**src/rtl/if_pkg.sv**
```systemverilog
// Shared fetch-stage types and constants for the instruction fetch unit.
// No logic; imported by the fetch queue and the fetch unit top.
package if_pkg;

  localparam int          WORD_W           = 32;
  localparam logic [31:0] PC_INC           = 32'd4;
  localparam logic [31:0] NOP_INSTR        = 32'h0000_0000;
  localparam logic [31:0] DEFAULT_RESET_PC = 32'h0000_0000;

  typedef struct packed {
    logic [WORD_W-1:0] instr;
    logic [WORD_W-1:0] npc;
  } fetch_entry_t;

endpackage

```
**src/rtl/if_fetch_queue.sv**
```systemverilog
// Generic synchronous FIFO with flush; head is registered storage, visible the cycle after push.
// Push on a full queue is accepted only together with a pop; pop on empty is ignored.
module if_fetch_queue
  import if_pkg::*;
#(
  parameter int  DEPTH   = 2,
  parameter int  CW      = $clog2(DEPTH + 1),
  parameter type entry_t = fetch_entry_t
) (
  input  logic          clk,
  input  logic          rst_n,
  input  logic          push,
  input  entry_t        push_dat,
  input  logic          pop,
  input  logic          flush,
  output entry_t        head_dat,
  output logic [CW-1:0] count,
  output logic          full,
  output logic          empty
);

  localparam int PW = (DEPTH > 1) ? $clog2(DEPTH) : 1;

  entry_t        mem [DEPTH];
  logic [PW-1:0] wr_ptr;
  logic [PW-1:0] rd_ptr;
  logic          do_push;
  logic          do_pop;

  function automatic logic [PW-1:0] ptr_next(input logic [PW-1:0] p);
    return (p == PW'(DEPTH - 1)) ? '0 : p + PW'(1);
  endfunction

  assign empty    = (count == '0);
  assign full     = (count == CW'(DEPTH));
  assign do_pop   = pop && !empty;
  assign do_push  = push && (!full || do_pop);
  assign head_dat = mem[rd_ptr];

  always_ff @(posedge clk or negedge rst_n) begin
    if (!rst_n) begin
      wr_ptr <= '0;
      rd_ptr <= '0;
      count  <= '0;
      for (int i = 0; i < DEPTH; i++) mem[i] <= '0;
    end else if (flush) begin
      wr_ptr <= '0;
      rd_ptr <= '0;
      count  <= '0;
    end else begin
      if (do_push) begin
        mem[wr_ptr] <= push_dat;
        wr_ptr      <= ptr_next(wr_ptr);
      end
      if (do_pop) rd_ptr <= ptr_next(rd_ptr);
      if (do_push && !do_pop)      count <= count + CW'(1);
      else if (!do_push && do_pop) count <= count - CW'(1);
    end
  end

endmodule

```
**src/rtl/if_fetch_unit.sv**
```systemverilog
// Fetch stage: owns the PC, credit-limited in-order imem reads, queued valid/ready output to decode.
// One-cycle response-to-output latency; IF_RSP_BYPASS_EN adds a zero-cycle path when the queue is empty.
module if_fetch_unit
  import if_pkg::*;
#(
  parameter int          QUEUE_DEPTH     = 2,
  parameter logic [31:0] RESET_PC        = DEFAULT_RESET_PC,
  parameter int          MAX_OUTSTANDING = 2
) (
  input  logic              clk,
  input  logic              rst_n,
  output logic              imem_req_valid,
  input  logic              imem_req_ready,
  output logic [WORD_W-1:0] imem_req_addr,
  input  logic              imem_rsp_valid,
  input  logic [WORD_W-1:0] imem_rsp_data,
  input  logic              branch_taken,
  input  logic [WORD_W-1:0] branch_target,
  input  logic              id_ready,
  output logic              if_valid,
  output logic [WORD_W-1:0] instruction,
  output logic [WORD_W-1:0] new_pc_value
);

  localparam int QCW = $clog2(QUEUE_DEPTH + 1);
  localparam int ACW = $clog2(MAX_OUTSTANDING + 1);

  logic [WORD_W-1:0] pc;
  logic              run_q;
  logic [ACW-1:0]    drop_cnt;
  logic [QCW-1:0]    q_count;
  logic              q_full, q_empty, q_push, q_pop;
  fetch_entry_t      q_head, q_push_dat;
  logic [ACW-1:0]    af_count;
  logic              af_full, af_empty;
  logic [WORD_W-1:0] af_head;
  logic              req_fire, rsp_accept, rsp_keep, bypass;
  logic [31:0]       credit_used;
  logic [1:0]        unused_tgt_lsb;

  assign unused_tgt_lsb = branch_target[1:0];

  // Slots already promised: queued entries plus in-flight reads that will actually be kept.
  assign credit_used    = 32'(q_count) + 32'(af_count) - 32'(drop_cnt);
  assign imem_req_valid = run_q && !branch_taken && !af_full && !q_full
                          && (credit_used < 32'(QUEUE_DEPTH));
  assign imem_req_addr  = pc;
  assign req_fire       = imem_req_valid && imem_req_ready;

  // A response with nothing in flight is a protocol error and is ignored.
  assign rsp_accept = imem_rsp_valid && !af_empty;
  assign rsp_keep   = rsp_accept && !branch_taken && (drop_cnt == '0);

`ifdef IF_RSP_BYPASS_EN
  assign bypass = q_empty && id_ready && rsp_keep;
`else
  assign bypass = 1'b0;
`endif

  assign q_push     = rsp_keep && !bypass;
  assign q_push_dat = fetch_entry_t'{instr: imem_rsp_data, npc: af_head};
  assign q_pop      = !q_empty && id_ready && !branch_taken;

  always_comb begin
    if_valid     = !q_empty;
    instruction  = q_empty ? NOP_INSTR : q_head.instr;
    new_pc_value = q_empty ? '0 : q_head.npc;
    if (bypass) begin
      if_valid     = 1'b1;
      instruction  = imem_rsp_data;
      new_pc_value = af_head;
    end
  end

  if_fetch_queue #(
    .DEPTH   (QUEUE_DEPTH),
    .CW      (QCW),
    .entry_t (fetch_entry_t)
  ) u_fetch_q (
    .clk      (clk),
    .rst_n    (rst_n),
    .push     (q_push),
    .push_dat (q_push_dat),
    .pop      (q_pop),
    .flush    (branch_taken),
    .head_dat (q_head),
    .count    (q_count),
    .full     (q_full),
    .empty    (q_empty)
  );

  // In-flight tracker: holds fetch address + 4 per request; its occupancy is the outstanding count.
  if_fetch_queue #(
    .DEPTH   (MAX_OUTSTANDING),
    .CW      (ACW),
    .entry_t (logic [WORD_W-1:0])
  ) u_addr_q (
    .clk      (clk),
    .rst_n    (rst_n),
    .push     (req_fire),
    .push_dat (pc + PC_INC),
    .pop      (rsp_accept),
    .flush    (1'b0),
    .head_dat (af_head),
    .count    (af_count),
    .full     (af_full),
    .empty    (af_empty)
  );

  always_ff @(posedge clk or negedge rst_n) begin
    if (!rst_n) begin
      pc       <= RESET_PC;
      run_q    <= 1'b0;
      drop_cnt <= '0;
    end else begin
      run_q <= 1'b1;
      if (branch_taken) begin
        pc       <= {branch_target[31:2], 2'b00};
        drop_cnt <= af_count - ACW'(rsp_accept);
      end else begin
        if (req_fire) pc <= pc + PC_INC;
        if (rsp_accept && (drop_cnt != '0)) drop_cnt <= drop_cnt - ACW'(1);
      end
    end
  end

endmodule

```
**config.mk**
```make
export PLATFORM = asap7
export DESIGN_NAME = if_fetch_unit
export DESIGN_NICKNAME = d
export VERILOG_FILES = /design/src/rtl/if_pkg.sv /design/src/rtl/if_fetch_queue.sv /design/src/rtl/if_fetch_unit.sv
export SDC_FILE = /design/constraint.sdc
export NUM_CORES = 1
export LEC_CHECK = 0
export BUFFER_PORTS_ARGS = -buffer_cell BUFx3_ASAP7_75t_R
export CAP_MARGIN = 20
export CORE_MARGIN = 1
export CORE_UTILIZATION = 44
export CORNER = WC
export DETAILED_ROUTE_END_ITERATION = 8
export GPL_ROUTABILITY_DRIVEN = 0
export PLACE_DENSITY = 0.64
export SLEW_MARGIN = 20
export SYNTH_ARGS = -nofsm -noshare
export SYNTH_HDL_FRONTEND = slang
export SYNTH_SLANG_ARGS = --single-unit
```
**constraint.sdc**
```tcl
# times in ps, capacitances in fF
create_clock -name clk -period 1600 [get_ports clk]
set_input_delay 240 -clock clk [delete_from_list [all_inputs] [get_ports clk]]
set_output_delay 240 -clock clk [all_outputs]
set_load 0.5 [all_outputs]
```
# Word level (Yosys, flattened, before mapping)
# Cells that the tools add are included.
# classes
eq_ne	2
bitwise	5
n_reduce_logical	43
magnitude_cmp	7
muxes	31
div_mod_pow	0
add_sub_neg	13
shift	0
multipliers	0
# ops
op	count
2-to-1 mux 32 bit	8
2-to-1 mux 64 bit	4
bitwise mux 128 bit	1
bitwise mux 64 bit	1
demux 64 bit (select 1 bit)	1
adder 32 x 3 -> 32 bit (second input constant)	1
demux 32 bit (select 1 bit)	1
< comparator 32 x 2 -> 1 bit (second input constant)	1
logical AND 1 bit	21
2-to-1 mux 2 bit	7
nonzero test 2 bit	6
zero test 1 bit	9
greater-or-equal comparator 2 bit (second input constant)	4
2-to-1 mux 1 bit	8
NOT 1 -> 2 bit	4
zero test 2 bit	3
subtractor 2 x 1 -> 2 bit (second input constant)	3
adder 1 bit (second input constant)	4
adder 2 x 1 -> 2 bit (second input constant)	2
== test 2 bit (second input constant)	2
< comparator 2 x 1 -> 1 bit (second input constant)	2
subtractor 3 x 2 -> 4 bit	1
adder 2 x 2 -> 3 bit	1
nonzero test 3 bit	1
other kinds (4)	5
# totals
elab_cells	116
romBits	0
regBits	235
latchBits	0
n_memories	0
inputBits	70
mem_bits_rw	0

# Logic depth before layout (Yosys ltp)
# Gate-level depths: netlist of the first run.
# logic_depth
depth_word	12
mapped_depth	13

# Cells and area by module
# A second synthesis of the first run with hierarchy kept.
# hier_totals
hier_cells	1367
hier_area_um2	193.025
# by_module_without_submodules
mod	instances	seq_area_each_um2	cells_per_inst	area_each_um2
if_fetch_queue at u_fetch_q	1	50.039	663	99.786
if_fetch_queue at u_addr_q	1	25.777	378	52.561
if_fetch_unit	1	12.510	326	40.678

# Worst setup path before layout of the first run
# Ideal clock, no wire load.
# synth_path
kind	reg-to-output
from	register u_fetch_q.count[1]
to	output imem_req_valid
required_time_ps	1360.0
setup_slack_ps	930.4
path_stages_with_launch	8
arrival_ps	429.6
cell_sequence	DFFASRHQNx1 > INVx2 > FAx1 > INVx1 > FAx1 > XNOR2x2 > AOI221x1 > AND2x2
# synth_via
elab_chain_cells	4
word_cells_on_any_way	7
# synth_lines
item	line_no	source
start, declared	if_fetch_queue.sv:17	output logic [CW-1:0] count,
start signal, assigned	if_fetch_queue.sv:56	if (do_push && !do_pop) count <= count + CW'(1);
start signal, assigned	if_fetch_queue.sv:57	else if (!do_push && do_pop) count <= count - CW'(1);
adder 2 x 2 -> 3 bit / == test 2 bit (equally long branches)	if_fetch_unit.sv:44, if_fetch_queue.sv:35	
subtractor 3 x 2 -> 4 bit / zero test 1 bit (equally long branches)	if_fetch_unit.sv:44, if_fetch_unit.sv:45	
< comparator 32 x 2 -> 1 bit / logical AND 1 bit (equally long branches)	if_fetch_unit.sv:46, if_fetch_unit.sv:45	
logical AND 1 bit (*)	if_fetch_unit.sv:46	&& (credit_used < 32'(QUEUE_DEPTH));
end, declared	if_fetch_unit.sv:12	output logic imem_req_valid,
# Mark *: on every way between the ends. The rest lies on a longest branch, timed or not.

# Worst setup path in the final report of the first run
# layout_path
from	register u_addr_q.count[1]
to	output imem_req_valid
# layout_via
elab_chain_cells	5
word_cells_on_any_way	8
# layout_lines
item	line_no
start, declared	if_fetch_queue.sv:17
start signal, assigned	if_fetch_queue.sv:56
start signal, assigned	if_fetch_queue.sv:57
parallel branches: the longest is 4 deep, another holds < comparator 32 x 2 -> 1 bit	n/a
logical AND 1 bit (*)	if_fetch_unit.sv:46
# Every way passes the cells marked *.

==> results of run 1 <==
[layer usage]
metal  wire (um)  vias up
M7             0        -
M3          1580      660
M1             -     4569
M4           386      104
M5            84        0
M2          1500     6605
M6             0        0
[final timing paths]
path	startpoint	depth (start not counted)	to
worst min-delay path	u_addr_q.mem[29]	1	u_addr_q.mem[29]
worst min register to register	u_addr_q.mem[29]	1	u_addr_q.mem[29]
max in group asynchronous	rst_n	2	u_addr_q.mem[27]
worst max register to register	u_addr_q.count[1]	12	u_addr_q.mem[50]
min in group asynchronous	rst_n	1	drop_cnt[1]
worst max-delay path	u_addr_q.count[1]	8	imem_req_valid
[per-stage QoR]
stage	std cells	hold slack [ps]	setup slack, ps
2_1_floorplan	1530	79.6	930
5_1_grt	1755	75.4	663
3_3_place_gp	1695	83.5	705
4_1_cts	1753	83.5	690
3_5_place_dp	1697	83.5	728
6_report	1755	83.6	696
[critical path, delay by kind of cell (launching register included)]
kind,cells,cell delay (ps)
buffers and inverters,3,111
adders and majority gates,2,112
xor gates and xnor gates,1,66
AOI/OAI and AO/OA,1,39
and+or+nand+nor,1,53
DFF,1,129
[sequential cells by signal, summed over array words and instances (netlist names)]
name,flops
drop_cnt,2
imem_req_addr,30
run_q,1
u_addr_q.count,2
u_addr_q.mem,60
u_addr_q.rd_ptr,1
u_addr_q.wr_ptr,1
u_fetch_q.count,2
u_fetch_q.mem,124
u_fetch_q.rd_ptr,1
u_fetch_q.wr_ptr,1
[cells by family after synthesis]
| group | Yosys count | share of synthesized area, % |
|---|---|---|
| AOI/OAI and AO/OA | 383 | 22.1 |
| xor gates and xnor gates | 21 | 1.88 |
| adders and majority gates | 2 | 0.226 |
| buffers and inverters | 299 | 9.97 |
| DFF | 225 | 47.3 |
| other | 2 | 0.0485 |
| and+or+nand+nor | 370 | 18.5 |
[final cells by class]
| type | count | area share (%) |
|---|---|---|
| inverter | 141 | 2.97 |
| sequential | 225 | 40.9 |
| tap | 148 | 2.07 |
| tie | 230 | 4.83 |
| multi-input combinational | 776 | 37.0 |
| clock buffer | 56 | 4.34 |
| timing repair buffer | 179 | 7.90 |
[cell usage in the layout, fill, tap and decap left out, types with 14 or more instances in the layout]
master	Yosys	routed
AO21x1	182	182
BUFx2	144	14
BUFx3	13	164
OR3x1	17	17
AO22x1	24	24
XNOR2x2	19	19
DFFASRHQNx1	225	225
OA21x2	71	71
OA211x2	71	71
NAND2x1	135	135
AND2x2	29	29
INVx1	139	139
NOR2x1	138	138
BUFx8	0	39
TIEHIx1	1	226
[power breakdown]
part,internal [uW],switching [uW]
registers,193,35.5
logic,101,78.0
clock network,84.1,47.3
total,378,161
==> metrics.txt, run 1 <==
largest net degree at the start of global routing=89; Resize count post-CTS=0; fraction of registers with async set/reset=100%; max frequency=1110 MHz; grt ovf=0; final core utilization=51.6%; Synth Warn #=1; final instance area=208 um2; Seq cells post-synth=225; H-tree depth=1; Initial DRT Pass Iterations=4; post-synthesis cell count=1302; port buffer count=161; Multi-input gate area=77.0 um2; share of cells above drive strength 1=27.8%; CP required=1360 ps; Power per Cell Area=2600 mW/mm2; unrepaired setup endpoints after global routing=false; worst min-delay path category=reg2reg; Antenna Violating Nets Remaining=0; Leakage=2.10 uW; top cells by area, synth=DFFASRHQNx1, AO21x1, NOR2x1; Data arrival, critical path=664 ps; die height=22.2 um; CTS Buf Count=30; CTS tree=done; CP Class=reg2out; io pins=168; DR WL/cell=2.02 um; Final Cycle Share=56.5%; Via density=6.80; Initial Util=44.7%; register area share after synthesis=47.3%; R2R setup slack=827 ps; M4 usage=2.94%; critical path peak fanout=7; FP Rows=74; later-pin clock latency in the skew report=152 ps; Die W=22.2 um; Max Cap Viol=0; min Tclk post-route=904 ps; Synth Cell Area=180 um2; area delta synth->final=15.5%; skew final=13.5 ps; Critical Path Sink Type=primary output; Largest stage delay, worst path=129 ps; slowest CP cell=DFFASRHQNx1; Cell Chain, Critical Path=INVx2 > FAx1 > INVx1 > FAx1 > XNOR2x2 > AOI221x1 > AND2x2 > BUFx3; first-pass GRT wire length=5.62 mm; DRC Markers=0; DR iter-0 viols=299; dominant cell type by area after synthesis=DFFASRHQNx1; die area=495 um2; register area=85.3 um2; number of global-route vias before repair=10700; Routed Wire Length=3.55 mm; Post-CTS Hold Buffers=0; Core Box Area=404 um2; clk root buf=BUFx4; Top FF cell, synth=DFFASRHQNx1; clk buf depth=3; Peak VDD IR=0.000849 V; Worst slew margin=24.9%; library cell with the highest instance count after synthesis=DFFASRHQNx1; M2 Use GR=22.3%; max-slew violations=0; Synth top area share=47.3%; Mean Syn Cell Area=0.139 um2; antenna diode count=0; status=finished, final reports clean; Least-Margin Pin Slew=240 ps; final hold vios=0; Post-DP HPWL=2.34 mm; GR Layer Usage M3=15.2%; total negative slack=0 ps; Most common cell on crit path=FAx1; clk slew on worst S/H paths=24 ps; Area after DPL=199 um2; FILL cells=2143; GR peak layer=M2; Final Net Count=1655; gr usage total=8.50%; postcts setup bufs=0; Final Power=541 uW; via count=11900; commonest cells in the synthesized netlist=DFFASRHQNx1, AO21x1, BUFx2; final setup violation count=0; crit path launch type=flip-flop; CTS sink count=225; Netlist cell types=40
Note: power is estimated with default switching activity, not from simulation.
==> inputs of run 2 (changes only) <==
clock period = 940 ps   (was 1600 ps; I/O delays follow)
==> metrics.txt, run 2 (synthesis results as in run 1) <==
max reg flops=124 (unchanged); total negative slack=0 ps (unchanged); FP Rows=74 (unchanged); reg-to-reg endpoint=u_addr_q.mem[31] (was u_addr_q.mem[50]); Routed Wire Length=3.55 mm (about the same); worst reg-to-reg path cell count=10 (was 12); clk root buf=BUFx4 (unchanged); largest net degree at the start of global routing=101 (was 89); post-route insts no fill=1757 (was 1755); final hold vios=0 (unchanged); Worst path top cell family by delay=flip-flops (unchanged); Leakage=2.11 uW (was 2.10 uW); area delta synth->final=15.7% (was 15.5%); Final Net Count=1661 (was 1655); clock network fraction of total power=23.0% (was 24.3%); Cell Int Power=629 uW (was 378 uW); Largest stage delay, worst path=128 ps (was 129 ps); RR Startpoint=u_addr_q.count[1] (unchanged); FILL cells=2152 (was 2143); placed instance count=1701 (was 1697); Power per Cell Area=4330 mW/mm2 (was 2600 mW/mm2); Biggest register=u_fetch_q.mem (unchanged); grt ovf=0 (unchanged); R2R setup slack=200 ps (was 827 ps); Via density=6.85 (was 6.80); Core Box Area=404 um2 (unchanged); Final Cycle Share=84.6%; port buffer count=161 (unchanged); Die W=22.2 um (unchanged); Most common cell on crit path=FAx1 (unchanged); Data arrival, critical path=655 ps (was 664 ps); Cell Chain, Critical Path=INVx2 > FAx1 > INVx1 > FAx1 > XNOR2x2 > AOI221x1 > AND2x2 > BUFx3 (unchanged); M3 wire length=1.56 mm (was 1.58 mm); clk buf depth=3 (unchanged); final setup violation count=0 (unchanged); clk slew on worst S/H paths=21 ps (was 24 ps); Least-Margin Pin Slew=258 ps (was 240 ps); Resize count post-CTS=0 (unchanged); Multi-input gate area=77.0 um2 (unchanged); antenna diode count=0 (unchanged); later-pin clock latency in the skew report=147 ps (was 152 ps); die area=495 um2 (unchanged); H-tree depth=1 (unchanged); crit path launch type=flip-flop (unchanged); register area=85.3 um2 (unchanged); CP required=799 ps (was 1360 ps); die height=22.2 um (unchanged); Net Sw Power=274 uW (was 161 uW); max frequency=1260 MHz; M2 wire length=1.56 mm (was 1.50 mm); Final Power=904 uW (was 541 uW); DRC Markers=0 (unchanged); combinational share of power=33.9% (was 33.3%); Worst Path Buf+Inv=3 (unchanged); Reg power frac=43.1% (was 42.4%); CTS tree=done (unchanged); gr usage total=8.54% (was 8.50%); number of global-route vias before repair=10800 (was 10700); Initial Util=44.7% (unchanged); M4 wire length=347 um (was 386 um); commonest non-fill, non-tap cell in the layout=TIEHIx1 (unchanged); DR WL/cell=2.02 um (about the same); max-slew violations=0 (unchanged); DR iter-0 viols=307 (was 299); Critical Path Sink Type=primary output (unchanged); io pins=168 (unchanged); Top Metal Used=M5 (unchanged); unrepaired setup endpoints after global routing=false (unchanged); most frequent cells in the layout=TIEHIx1, DFFASRHQNx1, AO21x1 (unchanged); critical path peak fanout=7 (unchanged); Max Cap Viol=0 (unchanged); CP Class=reg2out (unchanged); min Tclk post-route=796 ps; CTS Buf Count=29 (was 30); switching share of power=30.3% (was 29.7%); slowest CP cell=DFFASRHQNx1 (unchanged); status=finished, final reports clean (unchanged); CTS sink count=225 (unchanged); first-pass GRT wire length=5.70 mm (was 5.62 mm); skew final=10.9 ps (was 13.5 ps); Post-DP HPWL=2.38 mm (was 2.34 mm); share of cells above drive strength 1=27.9% (was 27.8%); Antenna Violating Nets Remaining=0 (unchanged); Initial DRT Pass Iterations=3 (was 4); worst min-delay path category=in2async (was reg2reg); Worst slew margin=19.4% (was 24.9%); via count=12000 (was 11900); Peak VDD IR=0.00120 V (was 0.000849 V)
-- run 2: cell count changes in the layout (fill, tap and decap cells not counted) --
cell / delta
BUFx6f: +3
BUFx3: +1
BUFx24: -1
BUFx12f: -2
BUFx5: +1
INVx5: +1
BUFx8: -4
BUFx16f: +4
BUFx2: -1
-- run 2: metal layers --
layer  vias up  GRT usage (%)
M1        4577              -
M2        6714           22.7
M3         628           15.2
M5           0           1.60
M4         110           2.73
M6           0              0
M7           -              0
-- run 2: worst max path at each step --
stage	depth (start not counted)	startpoint	endpoint	slack, ps
after global routing	8	u_addr_q.count[1]	imem_req_valid	113
after global placement	10	u_addr_q.count[1]	u_addr_q.mem[31]	208
after detailed placement	10	u_addr_q.count[1]	u_addr_q.mem[31]	207
after floorplan	11	u_fetch_q.count[1]	u_addr_q.mem[63]	279
after CTS	8	u_addr_q.count[1]	imem_req_valid	137
final	8	u_addr_q.count[1]	imem_req_valid	144
-- run 2: metrics by stage --
stage | setup WS [ps] | instance area (um2) | util [%] | hold WS [ps]
after global placement | 208 | 199 | 49.3 | 84.7
after floorplan | 279 | 190 | - | 79.6
after global routing | 113 | 209 | 51.7 | 7.58
final | 144 | 209 | 51.7 | 15.8
after detailed placement | 207 | 199 | 49.3 | 85.2
after CTS | 137 | 207 | 51.4 | 15.7
-- run 2: worst reg2reg max path: stages, from the launching register on --
cell and delay, ps:
DFFASRHQNx1 128, INVx2 45, FAx1 68, INVx1 33, FAx1 44, XNOR2x2 66, AO221x1 62, OR4x1 62
BUFx2 87, OR4x1 81, OA211x2 55
-- run 2: what timing repair did --
item / 4_1_cts / 5_1_grt
hold endpoints to repair: 6 / 0
setup endpoints to repair: 0 / 0
setup buffers: 0 / 0
hold buffers: 1 / 0
-- run 2: layout make-up --
cell class	count	share of cell area (%)
multi-input combinational	776	36.9
clock buffer	50	3.88
timing repair buffer	186	8.43
inverter	141	2.97
tap	148	2.07
tie	230	4.82
clock inverter	1	0.0489
sequential	225	40.9
-- run 2: power groups by stage --
stage,Sequential [uW],Clock [uW],Combinational [uW]
global route,395,220,325
CTS,390,211,306
detailed placement,394,0,304
global placement,393,0,301
finish,390,208,306
floorplan,386,0,266
==> inputs of run 3 (changes only) <==
PLACE_DENSITY = 0.66   (was 0.64)
clock period = 655 ps   (was 940 ps; I/O delays follow)
==> metrics.txt, run 3 (synthesis results as in run 1) <==
status=finished with violations (was finished, final reports clean); failing checks=negative setup slack; Data arrival, critical path=782 ps (was 655 ps); CTS Buf Count=29 (unchanged); M4 wire length=401 um (was 347 um); DR WL/cell=1.98 um (was 2.02 um); commonest non-fill, non-tap cell in the layout=TIEHIx1 (unchanged); CTS tree=done (unchanged); switching share of power=31.0% (was 30.3%); DR iter-0 viols=374 (was 307); Antenna Violating Nets Remaining=0 (unchanged); Core Box Area=404 um2 (unchanged); CTS sink count=225 (unchanged); max frequency=1490 MHz; die height=22.2 um (unchanged); Die W=22.2 um (unchanged); final hold vios=0 (unchanged); gr usage total=8.80% (was 8.54%); skew final=14.0 ps (was 10.9 ps); Cell Int Power=883 uW (was 629 uW); final instance area=217 um2 (was 209 um2); M2 wire length=1.53 mm (was 1.56 mm); Max Cap Viol=0 (unchanged); Hold Crit Depth=3; area delta synth->final=20.4% (was 15.7%); Initial Util=44.7% (unchanged); antenna diode count=0 (unchanged); unrepaired setup endpoints after global routing=true (was false); Critical Path Sink Type=flip-flop (was primary output); worst reg-to-reg path cell count=12 (was 10); WHS=8.85 ps (was 15.8 ps); DRC Markers=0 (unchanged); Final Net Count=1781 (was 1661); critical path peak fanout=8 (was 7); Biggest register=u_fetch_q.mem (unchanged); FP Rows=74 (unchanged); M3 wire length=1.70 mm (was 1.56 mm); Post-DP HPWL=2.45 mm (was 2.38 mm); Power per Cell Area=5910 mW/mm2 (was 4330 mW/mm2); Final Cycle Share=102%; H-tree depth=1 (unchanged); worst min-delay path category=in2reg (was in2async); Via density=6.77 (was 6.85); later-pin clock latency in the skew report=150 ps (was 147 ps); via count=12700 (was 12000); Routed Wire Length=3.71 mm (was 3.55 mm); clk buf depth=3 (unchanged); io pins=168 (unchanged); CP required=768 ps (was 799 ps); max reg flops=124 (unchanged); Net Sw Power=398 uW (was 274 uW); final setup violation count=22 (was 0); share of cells above drive strength 1=33.4% (was 27.9%); crit path launch type=flip-flop (unchanged); port buffer count=161 (unchanged); die area=495 um2 (unchanged); slack of the critical path=-14.7 ps (was 144 ps); min Tclk post-route=670 ps; most frequent cells in the layout=TIEHIx1, DFFASRHQNx1, AO21x1 (unchanged); Final Power=1280 uW (was 904 uW); Leakage=2.24 uW (was 2.11 uW); grt ovf=0 (unchanged); Area after DPL=201 um2 (was 199 um2); Reg power frac=43.6% (was 43.1%); Initial DRT Pass Iterations=4 (was 3); largest net degree at the start of global routing=76 (was 101); number of global-route vias before repair=11200 (was 10800); placed instance count=1716 (was 1701); post-route insts no fill=1875 (was 1757); clock network fraction of total power=20.4% (was 23.0%); combinational share of power=36.0% (was 33.9%); max-slew violations=0 (unchanged); first-pass GRT wire length=5.85 mm (was 5.70 mm); Least-Margin Pin Slew=229 ps (was 258 ps); Top Metal Used=M5 (unchanged); Peak VDD IR=0.00251 V (was 0.00120 V); Worst slew margin=28.4% (was 19.4%); clk slew on worst S/H paths=22 ps (was 21 ps); clk root buf=BUFx4 (unchanged); CP Class=reg2reg (was reg2out)
## run 3: cell types whose count changed in the layout (fill, tap and decap cells not counted), moves of 2 or more
cell     before  now
BUFx2        13  128
NAND2x1     135  127
NAND2x2       0    8
BUFx6f        4   10
INVx3         0    4
BUFx10        7    4
BUFx16f       4    1
BUFx8        35   32
BUFx12f       0    2
BUFx3       165  167
BUFx5         5    3
## run 3: repair_timing
item / in CTS / in global routing
hold endpoints to repair: 164 / 47
pin swaps: 4 / 8
endpoints found under the setup margin: 1 / 26
cloned: 0 / 4
hold buffers: 71 / 27
setup buffers: 3 / 5
## run 3: worst paths after layout
check / from / endpoint / slack [ps]
setup / recovery: u_addr_q.count[1] / u_addr_q.mem[43] / -15
hold / removal: branch_taken / u_fetch_q.rd_ptr / 9
setup reg to reg: u_addr_q.count[1] / u_addr_q.mem[43] / -15
hold reg to reg: u_addr_q.mem[61] / u_addr_q.mem[61] / 86
max in group asynchronous: rst_n / u_fetch_q.mem[63] / 555
min in group asynchronous: rst_n / u_fetch_q.mem[14] / 15
## run 3: power by group through the flow
| stage | clock network (uW) | logic [uW] | registers, uW |
|---|---|---|---|
| 6_report | 262 | 462 | 560 |
| 5_1_grt | 277 | 489 | 567 |
| 4_1_cts | 266 | 451 | 558 |
| 3_5_place_dp | 0 | 441 | 564 |
| 3_3_place_gp | 0 | 436 | 563 |
| 2_1_floorplan | 0 | 382 | 554 |
## run 3: metrics by stage
step	TNS, ps	util (%)	setup WS [ps]
final	-138	53.8	-14.7
after global routing	-595	53.8	-37.5
after detailed placement	0	49.7	19.4
after CTS	-23.5	52.8	-23.5
after global placement	0	49.7	23.0
after floorplan	0	-	2.24
## run 3: cell type report
class                   count  area (um2)
fillers                  2055         186
flip-flops and latches    225        85.3
multi-input cells         776        77.5
repair buffers            306        26.8
tie cells                 230        10.1
clock buffers              45        6.66
inverters                 141        6.20
well taps                 148        4.32
clock inverters             4       0.292
## run 3: critical path, cell delays in order, from the launching register on
cell and delay (ps):
DFFASRHQNx1 98, INVx2 26, FAx1 62, INVx1 29, FAx1 79, BUFx2 46, INVx1 12, OR3x1 56
OR4x2 102, BUFx6f 44, BUFx12f 27, NAND2x1 15, OA21x2 34
## run 3: per-layer routing
metal	up-vias	global-route usage [%]
M5	0	1.71
M4	101	3.01
M3	713	16.1
M2	7070	22.6
M7	-	0
M6	0	0
M1	4815	-
